File: src/rtl/if_stage.sv
`default_nettype none
// ============================================================================
// Module      : if_stage
// Description : Instruction-fetch stage of the five-stage RV32I pipeline.
//               Owns the program counter, issues in-order word fetches over a
//               valid/ready request / valid-only response handshake, buffers
//               returned words and drives the IF/ID pipeline register.
//               Redirects from EX restart fetch and discard in-flight words.
//
// Parameters  : RESET_PC         first fetch address after reset
//               MAX_OUTSTANDING  accepted-but-unconsumed fetch limit (1..4)
//
// Ports       : clk              pipeline clock, rising edge
//               rst_n            asynchronous active-low reset
//               imem_req_valid   o  fetch request valid
//               imem_req_ready   i  memory accepts the request this cycle
//               imem_req_addr    o  word-aligned fetch address
//               imem_rsp_valid   i  response word valid (in order)
//               imem_rsp_data    i  returned instruction word
//               redirect_valid   i  taken branch/jump resolved in EX
//               redirect_pc      i  redirect target (bits [1:0] ignored)
//               stall            i  hold IF/ID, stop consuming the buffer
//               flush            i  load a NOP bubble into IF/ID
//               if_id_out        o  IF/ID pipeline register {pc, instr}
//
// Options     : IF_FETCH_BYPASS_EN  when defined, a response arriving while
//               the buffer is empty and the pipe is advancing is written
//               straight into IF/ID instead of taking a trip through the
//               buffer (saves one cycle of fetch latency).
//
// Revision    : 1.0  initial release
// ============================================================================

package if_stage_pkg;

    typedef struct packed {
        logic [31:0] pc;
        logic [31:0] instr;
    } if_id_t;

    // ADDI x0,x0,0 at pc 0 is the canonical pipeline bubble.
    localparam if_id_t c_BUBBLE = '{pc: 32'h0000_0000, instr: 32'h0000_0013};

endpackage : if_stage_pkg

module if_stage
    import if_stage_pkg::*;
#(
    parameter logic [31:0] RESET_PC        = 32'h0000_0000,
    parameter int unsigned MAX_OUTSTANDING = 2
) (
    input  logic        clk,
    input  logic        rst_n,

    output logic        imem_req_valid,
    input  logic        imem_req_ready,
    output logic [31:0] imem_req_addr,

    input  logic        imem_rsp_valid,
    input  logic [31:0] imem_rsp_data,

    input  logic        redirect_valid,
    input  logic [31:0] redirect_pc,

    input  logic        stall,
    input  logic        flush,

    output if_id_t      if_id_out
);

    // ------------------------------------------------------------------------
    // Sizing
    // ------------------------------------------------------------------------
    localparam int c_ptr_w = (MAX_OUTSTANDING > 1) ? $clog2(MAX_OUTSTANDING) : 1;
    localparam int c_cnt_w = $clog2(MAX_OUTSTANDING + 1);

    typedef logic [c_ptr_w-1:0] ptr_t;
    typedef logic [c_cnt_w-1:0] cnt_t;

    localparam ptr_t               c_last_ptr = ptr_t'(MAX_OUTSTANDING - 1);
    localparam logic [c_cnt_w:0]   c_max_sum  = (c_cnt_w + 1)'(MAX_OUTSTANDING);
    localparam logic [31:0]        c_word_msk = 32'hFFFF_FFFC;

    // Circular-buffer pointer increment that also works for non-power-of-two
    // depths.
    function automatic ptr_t f_ptr_inc(input ptr_t p);
        return (p == c_last_ptr) ? '0 : p + 1'b1;
    endfunction

    // ------------------------------------------------------------------------
    // State
    // ------------------------------------------------------------------------
    logic [31:0] r_pc;
    cnt_t        r_inflight;
    cnt_t        r_drop;
    if_id_t      r_if_id;

    // Request-side PC queue: one entry per in-flight request, so its
    // occupancy is r_inflight. Its head is the PC belonging to the next
    // response, whether that response is kept or dropped.
    logic [31:0] r_pcq_mem [MAX_OUTSTANDING];
    ptr_t        r_pcq_wr;
    ptr_t        r_pcq_rd;

    // Response buffer holding {pc, instr} words waiting for decode.
    if_id_t      r_fifo_mem [MAX_OUTSTANDING];
    ptr_t        r_fifo_wr;
    ptr_t        r_fifo_rd;
    cnt_t        r_fifo_cnt;

    // ------------------------------------------------------------------------
    // Combinational control
    // ------------------------------------------------------------------------
    logic [c_cnt_w:0] w_credit_sum;
    logic             w_accept;
    logic             w_rsp;
    logic             w_rsp_keep;
    logic             w_fifo_empty;
    logic             w_advance;
    logic             w_pop;
    logic             w_bypass;
    logic             w_push;
    if_id_t           w_rsp_entry;

    // Every accepted fetch holds one credit until its word leaves the buffer
    // (or is dropped), so the buffer can never overflow.
    assign w_credit_sum   = {1'b0, r_inflight} + {1'b0, r_fifo_cnt};
    assign imem_req_valid = (w_credit_sum < c_max_sum) && !redirect_valid;
    assign imem_req_addr  = r_pc;
    assign w_accept       = imem_req_valid && imem_req_ready;

    // A response with nothing in flight is a memory protocol violation; it is
    // ignored so the counters cannot underflow.
    assign w_rsp          = imem_rsp_valid && (r_inflight != '0);

    // Words belonging to a squashed fetch stream are discarded, including one
    // that lands in the same cycle as the redirect itself.
    assign w_rsp_keep     = w_rsp && !redirect_valid && (r_drop == '0);
    assign w_rsp_entry    = '{pc: r_pcq_mem[r_pcq_rd], instr: imem_rsp_data};

    assign w_fifo_empty   = (r_fifo_cnt == '0);
    assign w_advance      = !redirect_valid && !flush && !stall;
    assign w_pop          = w_advance && !w_fifo_empty;

`ifdef IF_FETCH_BYPASS_EN
    assign w_bypass       = w_advance && w_fifo_empty && w_rsp_keep;
`else
    assign w_bypass       = 1'b0;
`endif

    assign w_push         = w_rsp_keep && !w_bypass;

    // ------------------------------------------------------------------------
    // Program counter
    // ------------------------------------------------------------------------
    always_ff @(posedge clk or negedge rst_n) begin
        if (!rst_n) begin
            r_pc <= RESET_PC & c_word_msk;
        end else if (redirect_valid) begin
            r_pc <= redirect_pc & c_word_msk;
        end else if (w_accept) begin
            r_pc <= r_pc + 32'd4;
        end
    end

    // ------------------------------------------------------------------------
    // In-flight and drop counters
    // ------------------------------------------------------------------------
    always_ff @(posedge clk or negedge rst_n) begin
        if (!rst_n) begin
            r_inflight <= '0;
        end else begin
            case ({w_accept, w_rsp})
                2'b10:   r_inflight <= r_inflight + 1'b1;
                2'b01:   r_inflight <= r_inflight - 1'b1;
                default: r_inflight <= r_inflight;
            endcase
        end
    end

    // r_drop always counts a subset of the in-flight requests, so after a
    // redirect every request still outstanding (less one answered this
    // cycle) belongs to the dead stream and must be discarded. No request is
    // accepted during a redirect cycle.
    always_ff @(posedge clk or negedge rst_n) begin
        if (!rst_n) begin
            r_drop <= '0;
        end else if (redirect_valid) begin
            r_drop <= w_rsp ? (r_inflight - 1'b1) : r_inflight;
        end else if (w_rsp && (r_drop != '0)) begin
            r_drop <= r_drop - 1'b1;
        end
    end

    // ------------------------------------------------------------------------
    // Request-side PC queue
    // ------------------------------------------------------------------------
    always_ff @(posedge clk or negedge rst_n) begin
        if (!rst_n) begin
            r_pcq_wr <= '0;
            r_pcq_rd <= '0;
        end else begin
            if (w_accept) begin
                r_pcq_wr <= f_ptr_inc(r_pcq_wr);
            end
            if (w_rsp) begin
                r_pcq_rd <= f_ptr_inc(r_pcq_rd);
            end
        end
    end

    always_ff @(posedge clk) begin
        if (w_accept) begin
            r_pcq_mem[r_pcq_wr] <= r_pc;
        end
    end

    // ------------------------------------------------------------------------
    // Response buffer
    // ------------------------------------------------------------------------
    always_ff @(posedge clk or negedge rst_n) begin
        if (!rst_n) begin
            r_fifo_wr  <= '0;
            r_fifo_rd  <= '0;
            r_fifo_cnt <= '0;
        end else if (redirect_valid) begin
            r_fifo_wr  <= '0;
            r_fifo_rd  <= '0;
            r_fifo_cnt <= '0;
        end else begin
            if (w_push) begin
                r_fifo_wr <= f_ptr_inc(r_fifo_wr);
            end
            if (w_pop) begin
                r_fifo_rd <= f_ptr_inc(r_fifo_rd);
            end
            case ({w_push, w_pop})
                2'b10:   r_fifo_cnt <= r_fifo_cnt + 1'b1;
                2'b01:   r_fifo_cnt <= r_fifo_cnt - 1'b1;
                default: r_fifo_cnt <= r_fifo_cnt;
            endcase
        end
    end

    // w_push is already low during a redirect, so storage needs no clear.
    always_ff @(posedge clk) begin
        if (w_push) begin
            r_fifo_mem[r_fifo_wr] <= w_rsp_entry;
        end
    end

    // ------------------------------------------------------------------------
    // IF/ID register: redirect > flush > stall > advance
    // ------------------------------------------------------------------------
    always_ff @(posedge clk or negedge rst_n) begin
        if (!rst_n) begin
            r_if_id <= c_BUBBLE;
        end else if (redirect_valid || flush) begin
            r_if_id <= c_BUBBLE;
        end else if (stall) begin
            r_if_id <= r_if_id;
        end else if (w_pop) begin
            r_if_id <= r_fifo_mem[r_fifo_rd];
        end else if (w_bypass) begin
            r_if_id <= w_rsp_entry;
        end else begin
            r_if_id <= c_BUBBLE;
        end
    end

    assign if_id_out = r_if_id;

endmodule : if_stage

`default_nettype wire
File: config.mk
export PLATFORM = ihp-sg13g2
export DESIGN_NAME = if_stage
export DESIGN_NICKNAME = d
export VERILOG_FILES = /design/src/rtl/if_stage.sv
export SDC_FILE = /design/constraint.sdc
export NUM_CORES = 1
export LEC_CHECK = 0
export ABC_AREA = 1
export BUFFER_PORTS_ARGS = -buffer_cell sg13g2_buf_2
export CAP_MARGIN = 5
export CELL_PAD_IN_SITES_DETAIL_PLACEMENT = 0
export CELL_PAD_IN_SITES_GLOBAL_PLACEMENT = 1
export CORE_ASPECT_RATIO = 1.4
export CORE_UTILIZATION = 47
export CTS_BUF_LIST = sg13g2_buf_8
export DETAILED_ROUTE_END_ITERATION = 7
export PLACE_DENSITY_LB_ADDON = 0.1
export SYNTH_ARGS = -nofsm -noshare
export SYNTH_HDL_FRONTEND = slang
export SYNTH_SLANG_ARGS = --single-unit
File: constraint.sdc
create_clock -name clk -period 3.09 [get_ports clk]
set_input_delay 0.1545 -clock clk [delete_from_list [all_inputs] [get_ports clk]]
set_output_delay 0.1545 -clock clk [all_outputs]
set_load 0.01 [all_outputs]
-- Yosys cells after proc, flatten, opt, wreduce, memory -nomap -nowiden
Memory sizes are Yosys's and may differ from the RTL's.
Index checks and enable logic that the tools add are counted.
- flip-flop bits (word level): 106
- RAM bits: 192
- bits of input ports: 71
- word-level logic and storage cells: 76
- memories: 2
- add/sub/neg operators: 11
- $lt $le $gt $ge: 1
- equal/unequal tests: 5
- multiplexer cells: 23
- reduce and logical (&&, ||, !) cells: 24
- memory list (name ; depth ; width ; rd ports ; clocked after memory_dff ; write ports ; RTL line ; RTL):
    r_fifo_mem ; 2 ; 64 ; 1 ; 0 ; 1 ; 106 ; if_id_t r_fifo_mem [MAX_OUTSTANDING];
    r_pcq_mem ; 2 ; 32 ; 1 ; 0 ; 1 ; 101 ; logic [31:0] r_pcq_mem [MAX_OUTSTANDING];
- operators with widths (kind ; count):
    $mux W64 ; 3
    $mux W32 ; 2
    $add A32 B3 Y32 const B ; 1
    $reduce_bool A2 Y1 ; 7
    $mux W1 ; 12
    $logic_and A1 B1 Y1 ; 9
    $mux W2 ; 4
    $pmux W2 S2 ; 2
    $sub A2 B1 Y2 const B ; 3
    $add A1 B1 Y1 const B ; 4
    $add A2 B1 Y2 const B ; 2
    $eq A2 B1 Y1 const B ; 2
    $eq A2 B2 Y1 const B ; 2
    $logic_not A1 Y1 ; 4
    $logic_not A2 Y1 ; 2
    $add A2 B2 Y3 ; 1
    $lt A3 B2 Y1 const B ; 1
    $reduce_bool A3 Y1 ; 1
    $ne A2 B1 Y1 const B ; 1
    $logic_or A1 B1 Y1 ; 1

-- Logic depth before layout (Yosys ltp)
Gate-level depths: netlist (run 1).
- word-level depth: 7
- mapped depth: 17

-- Least setup slack after synthesis (run 1)
Ideal clock, no wire load.
- path type: reg-to-reg
- from: register r_pc[2] (netlist: imem_req_addr[2])
- to: register r_pc[28] (netlist: imem_req_addr[28])
- data arrival time: 2271 ps
- setup slack: 691 ps
- cell stages (with the launch flop): 17
- buffers on the path: 3
- period minus slack after synthesis: 2399 ps
- cell sequence: dfrbpq_1 > buf_8 > nand3_1 > nor3_2 > nand4_1 > nor3_2 > nand4_1 > buf_4 > nor3_2 > nand4_1 > buf_4 > nor3_2 > nand4_1 > nor3_2 > nand2_2 > xnor2_1 > o21ai_1
- cells in the longest elaborated chain, start to end: 3
- RTL lines (what ; RTL line ; RTL):
    start: declaration ; 93 ; logic [31:0] r_pc;
    start signal: assignment ; 158 ; r_pc <= RESET_PC & c_word_msk;
    start signal: assignment ; 160 ; r_pc <= redirect_pc & c_word_msk;
    start signal: assignment ; 162 ; r_pc <= r_pc + 32'd4;
    $add A32 B3 Y32 ; 162 ;
    $mux W32 ; 161 ; end else if (w_accept) begin
    $mux W32 ; 159 ; end else if (redirect_valid) begin
No other way between the ends. The select of a mux whose other input is x is not followed.
A chain may end at the register's enable or synchronous reset.

-- Worst setup path after layout (run 1)
- from: register r_pc[2] (netlist: imem_req_addr[2])
- to: register r_pc[31] (netlist: imem_req_addr[31])
Same word-level chain as after synthesis.

==> run metrics, run 1 <==
Final Slew Violations=0; antenna violations before repair=0; CTS resizes=0; Fin Setup TNS=0 ps; H-tree levels=3; CTS root buffer=buf_8; # setup viols final=0; CTS Buf Count=45; worst hold path depth=3; count of cell types in the netlist=27; slowest cell on the critical path=dfrbpq_1; Critical Path, Cell by Cell=nand3_1 -> nor3_2 -> nand4_1 -> buf_1 -> nor3_2 -> nand4_1 -> nor3_2 -> nand4_1 -> nor3_2 -> nand4_1 -> nor3_2 -> nand3_1 -> nand2_1 -> nand3_1 -> nand2_1; Clk Latency, worst-skew pair=290 ps; placed cells=1690; largest area contributor in the netlist=dfrbpq_1; commonest non-fill, non-tap cell in the layout=dfrbpq_1; DR vias=9102; grt Metal3 use=0.125; CP Launch Type=flop; WP data required=3250 ps; die width=222 um; GPL Wtd Cong=0.524; dpl hpwl=29800 um; hold endpoint=r_fifo_mem[0][27]; max-cap viol count=0; Area contributors post-synth=dfrbpq_1 61%, o21ai_1 11%, nand2_1 8.7%; Setup WS post-layout=354 ps; IO Count=168; drt wl/cell=21.9 um; Clock Skew=9.33 ps; Final #Nets=1809; pin count of the biggest net entering global routing=9; # rows=68; drt pass-1 iters=4; Clock transition at path regs=30 ps; most frequent cells in the layout=286 x dfrbpq_1, 274 x nand2_1, 274 x o21ai_1, 184 x tiehi, 166 x buf_2; post-layout min period=2740 ps; nature of the critical path endpoint=flop; Final ANT Viol Nets=0; reg2reg setup slack=350 ps; Area growth syn-to-layout=18.4%; P per Cell Area=396 nW/um^2; Post-synth top flop=dfrbpq_1; GR Layer Usage Metal4=0; sequential area share after synthesis=0.610; pins over their fanout limit=0; Die ar.=65800 sq um; number of clock sinks=286; R2R depth=15; part of the cycle the worst path needs=0.885; core area=47900 sq um; IO buf count=161; Starting DRT DRC Count=296; syn_area_per_cell=17.6 sq um; clk buf depth=3; most crowded layer after global routing=Metal2; VDD IR max=8.51 mV; Rel. slew slack=0.832; CP Class=flop to flop; #FFs+latches synth=286; Hold Violations, Final=0; WHS=41.2 ps; fmax=366 MHz; number of global-route vias before repair=9741; critical path fanouts, max=7; Hold WC Path Type=primary input to flop; Hold Crit Start=imem_rsp_data[27]; final WL=38100 um; synthesized area=23000 sq um; Die Y=297 um; Cells after Synth=1306; CTS tree=built; GR Util Metal2=0.185; worst slack at placement=361 ps; Worst Tran Pin Value=422 ps; # Taps=0; slowest stage delay, CP=250 ps; Data arrival, critical path=2900 ps; CP most frequent cell=nor3_2; DRC=0; Yosys top cell area share=0.610; share of cells above drive strength 1=0.131; FF-to-FF Start=imem_req_addr[2]; final non-filler cell total=1741; total overflow reported by the global router=0; FF-to-FF End=imem_req_addr[31]; first-pass GRT wire length=60700 um; Synthesis Warnings=1; Avg Vias per Cell=5.23; Leak=1420 nW; RSZ-0062 raised after global routing=no; gr usage total=0.0764; # diodes=0; Initial Util=0.480; outcome=completed
[cells in the mapped netlist, types with 12 or more instances]
| library cell | instances |
|---|---|
| buf_1 | 84 |
| a21oi_1 | 16 |
| nand3_1 | 21 |
| dfrbpq_1 | 286 |
| xnor2_1 | 12 |
| inv_1 | 164 |
| a22oi_1 | 26 |
| nand2_1 | 274 |
| nor2_1 | 24 |
| mux2_1 | 88 |
| o21ai_1 | 274 |
[final cells by class]
| cell class | count | area, sq um |
|---|---|---|
| fill | 2627 | 20700 |
| sequential | 286 | 14000 |
| multi-input combinational | 762 | 7360 |
| timing repair buffer | 287 | 2400 |
| tie | 188 | 1360 |
| clock buffer | 49 | 1160 |
| inverter | 168 | 922 |
| clock inverter | 1 | 7.26 |
[routing by layer]
layer,wire length (um),vias up
Metal5,22,-
Metal4,343,6
Metal3,17100,52
Metal2,20600,3880
Metal1,-,5164
[state kept, by name, indices dropped and copies added (netlist names)]
register / flops
imem_req_addr: 30
r_fifo_wr: 1
r_fifo_cnt: 2
r_fifo_rd: 1
r_inflight: 2
if_id_out: 62
r_pcq_wr: 1
r_pcq_mem: 60
r_drop: 2
r_fifo_mem: 124
r_pcq_rd: 1
[through the flow]
stage | instance area, sq um | total power, mW | util
4_1_cts | 27200 | 10.8 | 0.568
2_1_floorplan | 24300 | 8.20 | -
3_3_place_gp | 26000 | 8.72 | 0.544
3_5_place_dp | 26000 | 8.78 | 0.544
6_report | 27200 | 10.8 | 0.569
5_1_grt | 27200 | 11.3 | 0.569
[cell families after synthesis]
kind of cell           after synthesis  synth area share
AND/OR/NAND/NOR                    341             0.113
AO/OA/AOI/OAI                      319             0.129
flip-flops                         286             0.610
buffers and inverters              256            0.0695
multiplexers                        88            0.0695
XOR/XNOR                            14           0.00884
other                                2          0.000632
[where the power goes]
| group | total [mW] | internal, mW | switching [mW] |
|---|---|---|---|
| clock | 2.05 | 1.17 | 0.885 |
| combinational | 1.80 | 0.822 | 0.980 |
| sequential | 6.91 | 6.57 | 0.342 |
| total | 10.8 | 8.56 | 2.21 |
[how the worst max path moves through the flow]
stage                     startpoint  slack (ps)           endpoint  depth (start not counted)
global route        imem_req_addr[2]          40  imem_req_addr[29]                         15
finish              imem_req_addr[2]         350  imem_req_addr[31]                         15
floorplan           imem_req_addr[2]         690  imem_req_addr[28]                         16
CTS                 imem_req_addr[2]         330  imem_req_addr[31]                         15
detailed placement  imem_req_addr[2]         360  imem_req_addr[31]                         15
global placement    imem_req_addr[2]         460  imem_req_addr[28]                         14
[timing repair]
action,in CTS,in global routing
setup endpoints to repair,0,3
hold buffers,0,0
setup buffers,0,1
[worst max-delay path, delay by kind of cell, from the launching register on]
family                 cells  cell delay, ps
and+or+nand+nor           14            2230
DFF                        1             250
buffers and inverters      1             140
Note: power is estimated with default switching activity, not from simulation.
==> inputs of run 2 (changes only) <==
Settings changed: CTS_BUF_LIST sg13g2_buf_8 to unset.
==> run metrics, run 2 (same netlist as run 1, synthesis figures left out) <==
Critical Path, Cell by Cell=nand3_1 -> nor3_2 -> nand4_1 -> buf_1 -> nor3_2 -> nand4_1 -> nor3_2 -> nand4_1 -> nor3_2 -> nand4_1 -> nor3_2 -> nand3_1 -> nand2_1 -> nand3_1 -> nand2_1; Hold WC Path Type=primary input to flop; Final ANT Viol Nets=0; Fin Setup TNS=0 ps; H-tree levels=3; part of the cycle the worst path needs=0.874; nature of the critical path endpoint=flop; Data arrival, critical path=2880 ps; Hold Violations, Final=0; IO buf count=161; first-pass GRT wire length=61000 um; Starting DRT DRC Count=322; RSZ-0062 raised after global routing=no; Area growth syn-to-layout=23.0%; Die ar.=65800 sq um; post-layout min period=2700 ps; WHS=32.8 ps; outcome=completed; Avg Vias per Cell=5.21; number of global-route vias before repair=9796; clk buf depth=3; # diodes=0; CTS tree=built; Clock transition at path regs=20 ps; pin count of the biggest net entering global routing=9; core area=47900 sq um; CP Class=flop to flop; WP data required=3270 ps; IO Count=168; critical path's top delay family=simple AND/OR/NAND/NOR gates; CTS resizes=0; CP most frequent cell=nor3_2; commonest non-fill, non-tap cell in the layout=dfrbpq_1; final WL=38200 um; Buf/Inv on CP=1; worst slack at placement=361 ps; P per Cell Area=419 nW/um^2; share of cells above drive strength 1=0.130; critical path fanouts, max=7; Placed Area=26000 sq um; Final #Nets=1820; number of clock sinks=286; fmax=370 MHz; Die Y=297 um; CTS root buffer=buf_8; # rows=68; design area=28300 sq um; die width=222 um; most frequent cells in the layout=286 x dfrbpq_1, 274 x nand2_1, 274 x o21ai_1, 184 x tiehi, 166 x buf_2; DR vias=9131; gr usage total=0.0767; placed cells=1690; slowest cell on the critical path=nand4_1; Leak=1390 nW; # Taps=0; DRC=0; # setup viols final=0; Largest register FFs=124; pins over their fanout limit=0; Final Core Density=0.591; antenna violations before repair=0; Worst Tran Pin Value=429 ps; final non-filler cell total=1752; Largest Register=r_fifo_mem; Final Slew Violations=0; Power Total=11.9 mW; Setup WS post-layout=390 ps; total overflow reported by the global router=0; GPL Wtd Cong=0.524; CP Launch Type=flop; Clock Skew=6.73 ps; max-cap viol count=0; CTS Buf Count=45; VDD IR max=11.3 mV; Initial Util=0.480; drt wl/cell=21.8 um; drt pass-1 iters=4; Clk Latency, worst-skew pair=300 ps; slowest stage delay, CP=250 ps; dpl hpwl=29800 um; Rel. slew slack=0.829
run 2: path summary, 6_finish.rpt:
kind / start / slack (ps) / endpoint / cells after the start
hold reg to reg: r_pcq_mem[1][30] / 290 / r_pcq_mem[1][30] / 2
max in group asynchronous: rst_n / 2160 / if_id_out[44] / 4
setup reg to reg: imem_req_addr[2] / 390 / imem_req_addr[31] / 15
hold / removal: imem_rsp_data[28] / 30 / r_fifo_mem[0][28] / 3
setup / recovery: imem_req_addr[2] / 390 / imem_req_addr[31] / 15
min in group asynchronous: rst_n / 120 / if_id_out[63] / 1
run 2: worst min-delay path, cell delays in order:
cell and delay [ps]:
buf_2 60, nand2_1 40, o21ai_1 40
run 2: layer usage:
layer	vias up	part of all wire	GRT usage	wire (um)
Metal1	5180	-	-	-
Metal2	3901	0.54	0.186	20800
Metal3	50	0.45	0.126	17100
Metal4	0	0.0082	0	313
Metal5	-	0	0	0
run 2: final cells by class:
class                      count  area (sq um)
inverter                     168           922
timing repair buffer         298          2580
multi-input combinational    762          7360
clock buffer                  49          2030
sequential                   286         14000
clock inverter                 1          7.26
tie                          188          1360
fill                        2532         19600
run 2: timing repair:
item / CTS / global route
hold buffers: 7 / 4
setup endpoints to repair: 0 / 2
hold endpoints to repair: 7 / 4
setup buffers: 0 / 1
run 2: power breakdown:
part / internal, mW / switching (mW)
clock network: 2.09 / 1.04
registers: 6.58 / 0.341
logic: 0.830 / 0.976
==> inputs of run 3 (changes only) <==
Settings changed: CELL_PAD_IN_SITES_DETAIL_PLACEMENT 0 to unset, CELL_PAD_IN_SITES_GLOBAL_PLACEMENT 1 to unset, CORE_UTILIZATION 47 to 50, PLACE_DENSITY set to 0.73, PLACE_DENSITY_LB_ADDON 0.1 to unset.
Clock period 3.09 ns to 2.9 ns, I/O delays scaled along.
==> run metrics, run 3 (same netlist as run 1, synthesis figures left out) <==
pin count of the biggest net entering global routing=9; CTS Buf Count=45; clk buf depth=3; commonest non-fill, non-tap cell in the layout=dfrbpq_1; post-layout min period=2600 ps; GPL Wtd Cong=0.530; part of the cycle the worst path needs=0.898; design area=28400 sq um; Clock transition at path regs=30 ps; pins over their fanout limit=0; nature of the critical path endpoint=flop; IO Count=168; Hold Violations, Final=0; # setup viols final=0; Crit. Startpoint=imem_req_addr[2]; share of cells above drive strength 1=0.133; Buf/Inv on CP=0; gr usage total=0.0822; CP Launch Type=flop; outcome=completed; H-tree levels=3; total overflow reported by the global router=0; FF-to-FF Start=imem_req_addr[2]; # Taps=0; Avg Vias per Cell=5.32; IO buf count=161; Final Core Density=0.630; # diodes=0; Clk Latency, worst-skew pair=300 ps; Die Y=289 um; critical path's top delay family=simple AND/OR/NAND/NOR gates; slowest stage delay, CP=240 ps; Final #Nets=1826; Reg area=14000 sq um; slowest cell on the critical path=dfrbpq_1; most frequent cells in the layout=286 x dfrbpq_1, 274 x nand2_1, 274 x o21ai_1, 184 x tiehi, 170 x buf_2; dpl hpwl=30200 um; Data arrival, critical path=2770 ps; DR vias=9357; CTS tree=built; antenna violations before repair=0; die width=216 um; Largest register FFs=124; Worst Tran Pin Value=728 ps; Initial Util=0.510; Power Total=12.7 mW; first-pass GRT wire length=62000 um; critical path fanouts, max=7; Clock Skew=4.77 ps; sequential share of power=0.581; Sw Share=0.203; Leak=1220 nW; Starting DRT DRC Count=373; Hold Crit Start=imem_rsp_data[26]; Comb pwr share=0.156; DRC=0; P per Cell Area=449 nW/um^2; Metal2 wire length=22000 um; CP most frequent cell=nor3_2; drt wl/cell=22.3 um; final WL=39200 um; Rel. slew slack=0.710; max-cap viol count=0; WP data required=3070 ps; CTS root buffer=buf_8; routed wire length on Metal3=16700 um; Hold WC Path Type=primary input to flop; CP Class=flop to flop; WHS=23.3 ps; number of global-route vias before repair=9764; clock share of power=0.264; Placed Area=26200 sq um; CTS resizes=0; Final ANT Viol Nets=0; Critical Path, Cell by Cell=nand3_1 -> nor3_2 -> nand4_1 -> nor3_2 -> nand4_1 -> nor3_2 -> nand4_1 -> nor3_2 -> nand4_1 -> nor3_2 -> nand2_2 -> xnor2_1 -> o21ai_1; Final Slew Violations=0; number of clock sinks=286; core area=45000 sq um; # rows=66; Area growth syn-to-layout=23.4%; area of the multi-input gates=7360 sq um; Fin Setup TNS=0 ps; Fill cells=2245; P_sw=2.58 mW; drt pass-1 iters=4; VDD IR max=6.18 mV; Die ar.=62400 sq um; Metal4 WL=496 um; internal power=10.1 mW; fmax=384 MHz; Largest Register=r_fifo_mem
==> run 3: area by class of cell <==
type | count | share of cell area
Tie cell | 188 | 0.0481
Sequential cell | 286 | 0.494
Timing Repair Buffer | 304 | 0.0943
Inverter | 168 | 0.0325
Clock inverter | 1 | 0.000256
Clock buffer | 49 | 0.0714
Multi-Input combinational cell | 762 | 0.259
==> run 3: timing repair <==
item                                    in CTS  in global routing
hold buffers                                 5                  5
endpoints found under the setup margin       0                  5
hold endpoints to repair                     5                  5
setup buffers                                0                  1
==> run 3: routing by layer <==
layer	part of all wire	up-vias	global-route usage
Metal1	-	5201	-
Metal2	0.56	4065	0.212
Metal3	0.43	91	0.126
Metal4	0.013	0	0
Metal5	0	-	0
==> run 3: through the flow <==
step	setup slack [ps]	std cells
2_1_floorplan	501	1492
3_3_place_gp	323	1697
3_5_place_dp	219	1697
4_1_cts	209	1752
5_1_grt	-3.65	1758
6_report	297	1758
==> run 3: power by group through the flow <==
stage | combinational [mW] | clock [mW] | sequential, mW
3_3_place_gp | 1.90 | 0 | 7.39
3_5_place_dp | 1.96 | 0 | 7.44
4_1_cts | 1.99 | 3.39 | 7.40
2_1_floorplan | 1.41 | 0 | 7.33
5_1_grt | 2.24 | 3.53 | 7.48
6_report | 1.98 | 3.35 | 7.39
==> run 3: worst register-to-register path, delay by kind of cell, from the launching register on <==
kind	cells	stage delay, ps
xor+xnor	1	110
compound gates	1	80
simple gates	11	2050
flops	1	240
==> run 3: worst paths after layout <==
| check | to | slack (ps) | depth (start not counted) |
|---|---|---|---|
| max in group asynchronous | imem_req_addr[29] | 2070 | 4 |
| min in group asynchronous | if_id_out[15] | 220 | 2 |
| hold reg to reg | r_pcq_mem[0][13] | 290 | 2 |
| hold / removal | r_fifo_mem[0][26] | 20 | 3 |
| setup / recovery | imem_req_addr[28] | 300 | 13 |
| setup reg to reg | imem_req_addr[28] | 300 | 13 |
